`config.mk`:
```
export PLATFORM = asap7
export DESIGN_NAME = sm3_cmprss_ctrl_flat
export DESIGN_NICKNAME = d
export VERILOG_FILES = /design/src/rtl/sm3_pkg.sv /design/src/rtl/sm3_cmprss_ctrl_if.sv /design/src/rtl/sm3_cmprss_ceil_comb.sv /design/src/rtl/sm3_cmprss_ctrl.sv /design/src/flat_wrapper.sv
export SDC_FILE = /design/constraint.sdc
export NUM_CORES = 2
export LEC_CHECK = 0
export ABC_AREA = 0
export BUFFER_PORTS_ARGS = -buffer_cell BUFx4_ASAP7_75t_R
export CAP_MARGIN = 20
export CORE_ASPECT_RATIO = 0.8
export CORE_UTILIZATION = 23
export CORNER = TC
export CTS_CLUSTER_DIAMETER = 10
export CTS_CLUSTER_SIZE = 28
export DETAILED_ROUTE_END_ITERATION = 16
export PLACE_DENSITY_LB_ADDON = 0.05
export SLEW_MARGIN = 20
export SYNTH_ARGS = -nofsm -noshare
export SYNTH_HDL_FRONTEND = slang
export SYNTH_SLANG_ARGS = --single-unit
```
`constraint.sdc`:
```
# times in ps, capacitances in fF
create_clock -name clk -period 3070 [get_ports clk]
set_input_delay 153.5 -clock clk [delete_from_list [all_inputs] [get_ports clk]]
set_output_delay 153.5 -clock clk [all_outputs]
set_load 1 [all_outputs]
```
`src/rtl/sm3_pkg.sv`:
```
// Shared constants and state encoding for the SM3 compression controller.
package sm3_pkg;

  localparam logic [255:0] SM3_IV = {
    32'h7380166F, 32'h4914B2B9, 32'h172442D7, 32'hDA8A0600,
    32'hA96F30BC, 32'h163138AA, 32'hE38DEE4D, 32'hB0FB0E4E
  };

  // Round constant for j=0..15, and the value for j=16, which is
  // rotl(0x7A879D8A, 16), so the register keeps rotating by one per round.
  localparam logic [31:0] SM3_T0  = 32'h79CC4519;
  localparam logic [31:0] SM3_T16 = 32'h9D8A7A87;

  localparam int unsigned SM3_WORDS  = 16;
  localparam int unsigned SM3_ROUNDS = 64;

  typedef enum logic [1:0] {
    ST_IDLE  = 2'd0,
    ST_LOAD  = 2'd1,
    ST_RUN   = 2'd2,
    ST_FINAL = 2'd3
  } sm3_state_t;

endpackage

```
`src/rtl/sm3_cmprss_ctrl_if.sv`:
```
// Message/digest bundle between a word source and the SM3 compression controller.
interface sm3_cmprss_ctrl_if;
  import sm3_pkg::*;

  // A message word transfers on a rising clk edge where msg_vld_i and
  // msg_rdy_o are both high; msg_i and blk_first_i must be stable while
  // msg_vld_i is high, and msg_rdy_o never depends on msg_vld_i.
  logic         msg_vld_i;
  logic         msg_rdy_o;
  logic [31:0]  msg_i;
  logic         blk_first_i;
  logic         busy_o;
  logic         digest_vld_o;
  logic [255:0] digest_o;
  sm3_state_t   state_dbg;

  modport slave (
    input  msg_vld_i,
    input  msg_i,
    input  blk_first_i,
    output msg_rdy_o,
    output busy_o,
    output digest_vld_o,
    output digest_o,
    output state_dbg
  );

  modport master (
    output msg_vld_i,
    output msg_i,
    output blk_first_i,
    input  msg_rdy_o,
    input  busy_o,
    input  digest_vld_o,
    input  digest_o,
    input  state_dbg
  );

endinterface

```
`src/rtl/sm3_cmprss_ceil_comb.sv`:
```
// One combinational SM3 compression round: {A..H} in, next {A..H} out.
module sm3_cmprss_ceil_comb (
  input  logic [255:0] abcdefgh,
  input  logic [31:0]  wj,
  input  logic [31:0]  wjj,
  input  logic [31:0]  tj,
  input  logic         round_lt16,
  output logic [255:0] nxt
);

  function automatic logic [31:0] rotl(input logic [31:0] x, input int unsigned n);
    return (x << n) | (x >> (32 - n));
  endfunction

  function automatic logic [31:0] p0(input logic [31:0] x);
    return x ^ rotl(x, 9) ^ rotl(x, 17);
  endfunction

  logic [31:0] a, b, c, d, e, f, g, h;
  logic [31:0] a12, ss1, ss2, ff, gg, tt1, tt2;

  // tj arrives already rotated by j mod 32, so no rotation is applied here.
  always_comb begin
    {a, b, c, d, e, f, g, h} = abcdefgh;
    a12 = rotl(a, 12);
    ss1 = rotl(a12 + e + tj, 7);
    ss2 = ss1 ^ a12;
    ff  = round_lt16 ? (a ^ b ^ c) : ((a & b) | (a & c) | (b & c));
    gg  = round_lt16 ? (e ^ f ^ g) : ((e & f) | (~e & g));
    tt1 = ff + d + ss2 + wjj;
    tt2 = gg + h + ss1 + wj;
    nxt = {tt1, a, rotl(b, 9), c, p0(tt2), e, rotl(f, 19), g};
  end

endmodule

```
`src/rtl/sm3_cmprss_ctrl.sv`:
```
// SM3 compression controller: loads 16 words, runs 64 rounds one per cycle,
// then folds the result into the chaining value presented on digest_o.
module sm3_cmprss_ctrl
  import sm3_pkg::*;
(
  input  logic             clk,
  input  logic             rst,
  sm3_cmprss_ctrl_if.slave bus
);

  sm3_state_t   state;
  sm3_state_t   state_nxt;
  logic [5:0]   j;
  logic [31:0]  w [SM3_WORDS];
  logic [255:0] v;
  logic [31:0]  tj;
  logic         blk_first;
  logic [255:0] digest_q;

  logic         rdy;
  logic         hs;
  logic         final_pulse;
  logic [31:0]  w_new;
  logic [255:0] round_out;
  logic [255:0] digest_src;
  logic [255:0] digest_new;

  function automatic logic [31:0] rotl(input logic [31:0] x, input int unsigned n);
    return (x << n) | (x >> (32 - n));
  endfunction

  function automatic logic [31:0] p1(input logic [31:0] x);
    return x ^ rotl(x, 15) ^ rotl(x, 23);
  endfunction

  assign rdy         = !rst && (state == ST_IDLE || state == ST_LOAD);
  assign hs          = rdy && bus.msg_vld_i;
  assign final_pulse = !rst && (state == ST_FINAL);

  // Next word of the expansion, appended at the top of the sliding window.
  assign w_new      = p1(w[0] ^ w[7] ^ rotl(w[13], 15)) ^ rotl(w[3], 7) ^ w[10];
  assign digest_src = blk_first ? SM3_IV : digest_q;
  assign digest_new = v ^ digest_src;

  sm3_cmprss_ceil_comb u_round (
    .abcdefgh   (v),
    .wj         (w[0]),
    .wjj        (w[0] ^ w[4]),
    .tj         (tj),
    .round_lt16 (j < 6'd16),
    .nxt        (round_out)
  );

  always_comb begin
    state_nxt = state;
    unique case (state)
      ST_IDLE:  if (hs) state_nxt = ST_LOAD;
      ST_LOAD:  if (hs && j == 6'd15) state_nxt = ST_RUN;
      ST_RUN:   if (j == 6'd63) state_nxt = ST_FINAL;
      ST_FINAL: state_nxt = ST_IDLE;
      default:  state_nxt = ST_IDLE;
    endcase
  end

  // j doubles as the word index while loading, then as the round counter.
  always_ff @(posedge clk) begin
    if (rst) begin
      state     <= ST_IDLE;
      j         <= '0;
      v         <= '0;
      tj        <= '0;
      blk_first <= 1'b0;
      digest_q  <= SM3_IV;
      for (int k = 0; k < SM3_WORDS; k++) w[k] <= '0;
    end else begin
      state <= state_nxt;
      unique case (state)
        ST_IDLE: begin
          if (hs) begin
            w[0]      <= bus.msg_i;
            blk_first <= bus.blk_first_i;
            j         <= 6'd1;
          end
        end
        ST_LOAD: begin
          if (hs) begin
            w[j[3:0]] <= bus.msg_i;
            if (j == 6'd15) begin
              j  <= '0;
              tj <= SM3_T0;
              v  <= digest_src;
            end else begin
              j <= j + 6'd1;
            end
          end
        end
        ST_RUN: begin
          v <= round_out;
          for (int k = 0; k < SM3_WORDS - 1; k++) w[k] <= w[k+1];
          w[SM3_WORDS-1] <= w_new;
          j  <= j + 6'd1;
          tj <= (j == 6'd15) ? SM3_T16 : rotl(tj, 1);
        end
        ST_FINAL: begin
          digest_q <= digest_new;
        end
        default: ;
      endcase
    end
  end

  // During FINAL the freshly folded value is shown so it lines up with the pulse.
  assign bus.msg_rdy_o    = rdy;
  assign bus.busy_o       = !rst && (state != ST_IDLE);
  assign bus.digest_vld_o = final_pulse;
  assign bus.digest_o     = final_pulse ? digest_new : digest_q;
  assign bus.state_dbg    = state;

endmodule

```
`src/flat_wrapper.sv`:
```
// flat-port wrapper written by rule: the top's interface ports become plain ports
module sm3_cmprss_ctrl_flat import sm3_pkg::*;
  (clk, rst, bus_msg_vld_i, bus_msg_i, bus_blk_first_i, bus_msg_rdy_o, bus_busy_o, bus_digest_vld_o, bus_digest_o, bus_state_dbg);
  sm3_cmprss_ctrl_if bus_i ();
  input  logic clk;
  input  logic rst;
  input wire logic [$bits(bus_i.msg_vld_i)-1:0] bus_msg_vld_i;
  input wire logic [$bits(bus_i.msg_i)-1:0] bus_msg_i;
  input wire logic [$bits(bus_i.blk_first_i)-1:0] bus_blk_first_i;
  output wire logic [$bits(bus_i.msg_rdy_o)-1:0] bus_msg_rdy_o;
  output wire logic [$bits(bus_i.busy_o)-1:0] bus_busy_o;
  output wire logic [$bits(bus_i.digest_vld_o)-1:0] bus_digest_vld_o;
  output wire logic [$bits(bus_i.digest_o)-1:0] bus_digest_o;
  output wire logic [$bits(bus_i.state_dbg)-1:0] bus_state_dbg;
  assign bus_i.msg_vld_i = bus_msg_vld_i;
  assign bus_i.msg_i = bus_msg_i;
  assign bus_i.blk_first_i = bus_blk_first_i;
  assign bus_msg_rdy_o = bus_i.msg_rdy_o;
  assign bus_busy_o = bus_i.busy_o;
  assign bus_digest_vld_o = bus_i.digest_vld_o;
  assign bus_digest_o = bus_i.digest_o;
  assign bus_state_dbg = bus_i.state_dbg;
  sm3_cmprss_ctrl u_core (.clk(clk), .rst(rst), .bus(bus_i));
endmodule
```
==> flow_metrics.tcl <==
set metrics [dict create \
    grt_start_max_net_pins 121 \
    ys_async_sr_fraction_pct 0 \
    nFillCells 18000 \
    die_h_um 60.0 \
    cp-end-kind "flip-flop" \
    cp-start-kind "flip-flop" \
    status "finished clean" \
    min_path_type "reg2reg" \
    cts.clk_slew.worst_paths_ps 15 \
    rows 214 \
    worstSetupPathType "reg2reg" \
    insertion_delay_ps 129 \
    cts_sinks 1065 \
    grt_pass1_vias 61400 \
    wl_m3_mm 18.8 \
    avgSynthCellArea_um2 0.130 \
    hold_violations 0 \
    place_hpwl_mm 30.5 \
    dieArea_um2 4470 \
    design_area_um2 1060 \
    via_per_inst 9.49 \
    cts.path.max_buffers 4 \
    vias 76500 \
    ctsResizeCount 0 \
    drive_above_1_share_pct 28.7 \
    dr.pass1.iters 5 \
    worst_slew_pin_slew_ps 271 \
    placed_area_um2 984 \
    synthXorXnorAreaFrac_pct 9.86 \
    timing.rr.start "u_core.v[103]$_SDFFE_PP0P_" \
    core_area_um2 4190 \
    pin_count 297 \
    n_antenna_cell 0 \
    cp.required_ps 3171 \
    die_x_um 74.5 \
    cpPeakStageDelay_ps 135 \
    synth_cell_types 40 \
    min_path_cells 1 \
    whs_endpoint "u_core.w[11][24]$_DFFE_PP_" \
    cts-root-buf "BUFx16f" \
    grt_pass1_wl_mm 55.2 \
    synth_compound_area_share_pct 32.9 \
    initial_core_util_pct 23.1 \
    synth_warnings 1 \
    period_minus_slack_ps 1252 \
    wl_per_cell_um 5.32 \
    postCtsSetupRepairBufs 0 \
    netlist_instances 7415 \
    drc 0 \
    fmax_ghz 0.799 \
    tns_ps 0 \
    hold_buffers 0 \
    final_nets 7558 \
    gp_congestion 0.597 \
    synthAdderAreaFrac_pct 5.07 \
    hp-start "u_core.w[11][24]$_DFFE_PP_" \
    syn2layout_area_growth_pct 9.30 \
    ir_drop_v 0.000552 \
    port_buffers 296 \
    synth.cell_area_um2 967 \
    drt-total-wl_mm 42.9 \
    syn_nets 7639 \
    drt_iter0_markers 2157 \
    p_leak_uw 1.10 \
    grt_setup_unrepaired "no" \
    ys_seq_elements 1065 \
    regToRegEndpoint "u_core.v[253]$_SDFFE_PP0P_" \
    cts_tree "done" \
    multi_input_area_um2 571 \
    synthSimpleGateAreaFrac_pct 11.1 \
    post-route-period-util_pct 40.8 \
    ant_nets 0 \
    wl_m2_mm 20.0 \
    final_max_slew_viol_count 0 \
    slew_headroom_pct 15.4 \
    crit_slowest_cell "FAx1" \
    p_total_uw 1100 \
    cts_buffers 103 \
    reg2reg_depth 28 \
    route.m4.wl_mm 3.47 \
    rrSetupSlack_ps 1818 \
    drv_cap 0 \
    grt_use_total_pct 11.0 \
    ys_seq_area_share_pct 32.1 \
    arrival_ps 1353 \
    ctsHtreeMaxLevel 3 \
    power_density_nw_per_um2 1040 \
    worst_path_most_repeated_cell "OA21x2" \
    grt_overflow 0 \
    critical_path.max_fanout 8 \
    synth_flop_cell "DFFHQNx1" \
    skew_ps 16.3 \
    synth_comb_area_leader "compound AO/OA/AOI/OAI gates" \
    seq_area_um2 311 \
    setup_violations 0 \
]
[where the power goes]
group | internal (µW) | leakage, µW | switching, µW
clock | 366 | 0.0910 | 234
combinational | 36.1 | 0.779 | 49.2
sequential | 414 | 0.232 | 3.39
total | 816 | 1.10 | 286
[Yosys cell counts, types with 3 or more instances]
cell type | n | area, µm²
NAND3x1 | 3 | 0.481
OR3x1 | 227 | 19.9
AO221x1 | 500 | 72.9
AOI21x1 | 360 | 42.0
OA31x2 | 3 | 0.656
XNOR2x2 | 441 | 70.7
AND3x1 | 413 | 36.1
OA21x2 | 304 | 31.0
NOR2x1 | 169 | 14.8
NAND2x1 | 204 | 17.8
AO22x1 | 52 | 6.82
AO31x2 | 3 | 0.700
OAI21x1 | 242 | 28.2
OAI22x1 | 13 | 1.90
AO21x1 | 685 | 59.9
DFFHQNx1 | 1065 | 311
AO32x1 | 91 | 10.6
OA211x2 | 188 | 21.9
AO222x2 | 37 | 6.47
BUFx2 | 600 | 43.7
NOR3x1 | 6 | 0.962
OR4x1 | 12 | 1.22
AOI211x1 | 6 | 1.05
AOI22x1 | 82 | 12.0
XNOR2x1 | 9 | 1.57
FAx1 | 188 | 38.4
OA22x2 | 60 | 8.75
XOR2x2 | 144 | 23.1
AND2x2 | 121 | 10.6
MAJx2 | 81 | 10.6
OR2x2 | 61 | 5.34
OA222x2 | 76 | 13.3
INVx1 | 960 | 42.0
[cells in the final DEF, fill, tap and decap left out, types with 21 or more instances in the layout]
cell type	n
INVx1	957
BUFx3	75
OA22x2	60
OR2x2	61
OA211x2	188
XNOR2x2	441
OA21x2	304
AOI21x1	360
DFFHQNx1	1064
AND2x2	121
NOR2x1	169
BUFx4	295
XOR2x2	144
NAND2x1	204
MAJx2	81
OR3x1	227
FAx1	188
AO21x1	684
AND3x1	413
AO22x1	52
AO221x1	500
AO222x2	37
OA222x2	76
AOI22x1	82
BUFx6f	21
AO32x1	91
OAI21x1	242
BUFx24	107
[how the worst max path moves through the flow]
stage	startpoint	end	cells after the start
6_report	u_core.v[103]$_SDFFE_PP0P_	u_core.v[253]$_SDFFE_PP0P_	28
3_3_place_gp	u_core.v[98]$_SDFFE_PP0P_	u_core.v[253]$_SDFFE_PP0P_	30
3_5_place_dp	u_core.v[103]$_SDFFE_PP0P_	u_core.v[253]$_SDFFE_PP0P_	28
4_1_cts	u_core.v[103]$_SDFFE_PP0P_	u_core.v[253]$_SDFFE_PP0P_	28
2_1_floorplan	u_core.v[97]$_SDFFE_PP0P_	u_core.v[253]$_SDFFE_PP0P_	30
5_1_grt	u_core.v[251]$_SDFFE_PP0P_	u_core.v[253]$_SDFFE_PP0P_	28
[cell families (layout without fill, tap and decap cells)]
| group | after synthesis | count (layout) |
|---|---|---|
| AOI/OAI and AO/OA | 2704 | 2704 |
| buffers and inverters | 1563 | 1565 |
| and+or+nand+nor | 1220 | 1220 |
| DFF | 1065 | 1065 |
| xor gates and xnor gates | 594 | 594 |
| adders and majority gates | 269 | 269 |
[critical path: cells and delay by family, from the launching register on]
family | cells | cell delay (ps)
buffers and inverters | 2 | 68
xor gates and xnor gates | 4 | 137
adders and majority gates | 3 | 286
and+or+nand+nor | 3 | 102
DFF | 1 | 76
AOI/OAI and AO/OA | 16 | 549
[through the flow]
step                      cells  hold WS [ps]  setup slack (ps)  util (%)
after floorplan            7415          50.5              1995         -
after global placement     7852          52.0              1840      23.5
after detailed placement   7858          52.4              1831      23.5
after CTS                  8046          36.8              1821      25.1
after global routing       8061          49.3              1788      25.2
final                      8061          52.0              1818      25.2
[state kept, by name, summed over array words and instances, names as in the netlist]
register              cells
u_core.w                512
u_core.bus.state_dbg      2
u_core.v                256
u_core.tj                32
u_core.j                  6
u_core.digest_q         256
u_core.blk_first          1
[final cells by class]
class / instances / area share (%)
clock buffers: 111 / 4.38
clock inverters: 77 / 1.95
inverters: 961 / 3.99
multi-input cells: 4787 / 54.0
flip-flops and latches: 1065 / 29.4
well taps: 644 / 1.78
repair buffers: 416 / 4.54
[routing by layer]
| layer | GRT usage [%] | up-vias | part of all wire, % |
|---|---|---|---|
| M1 | - | 25600 | - |
| M2 | 28.8 | 46200 | 47 |
| M3 | 20.2 | 4283 | 44 |
| M4 | 3.52 | 427 | 8.1 |
| M5 | 1.19 | 4 | 1.5 |
| M6 | 0 | 0 | 0.0023 |
| M7 | 0 | - | 0 |
Note: power is estimated with default switching activity, not from simulation.
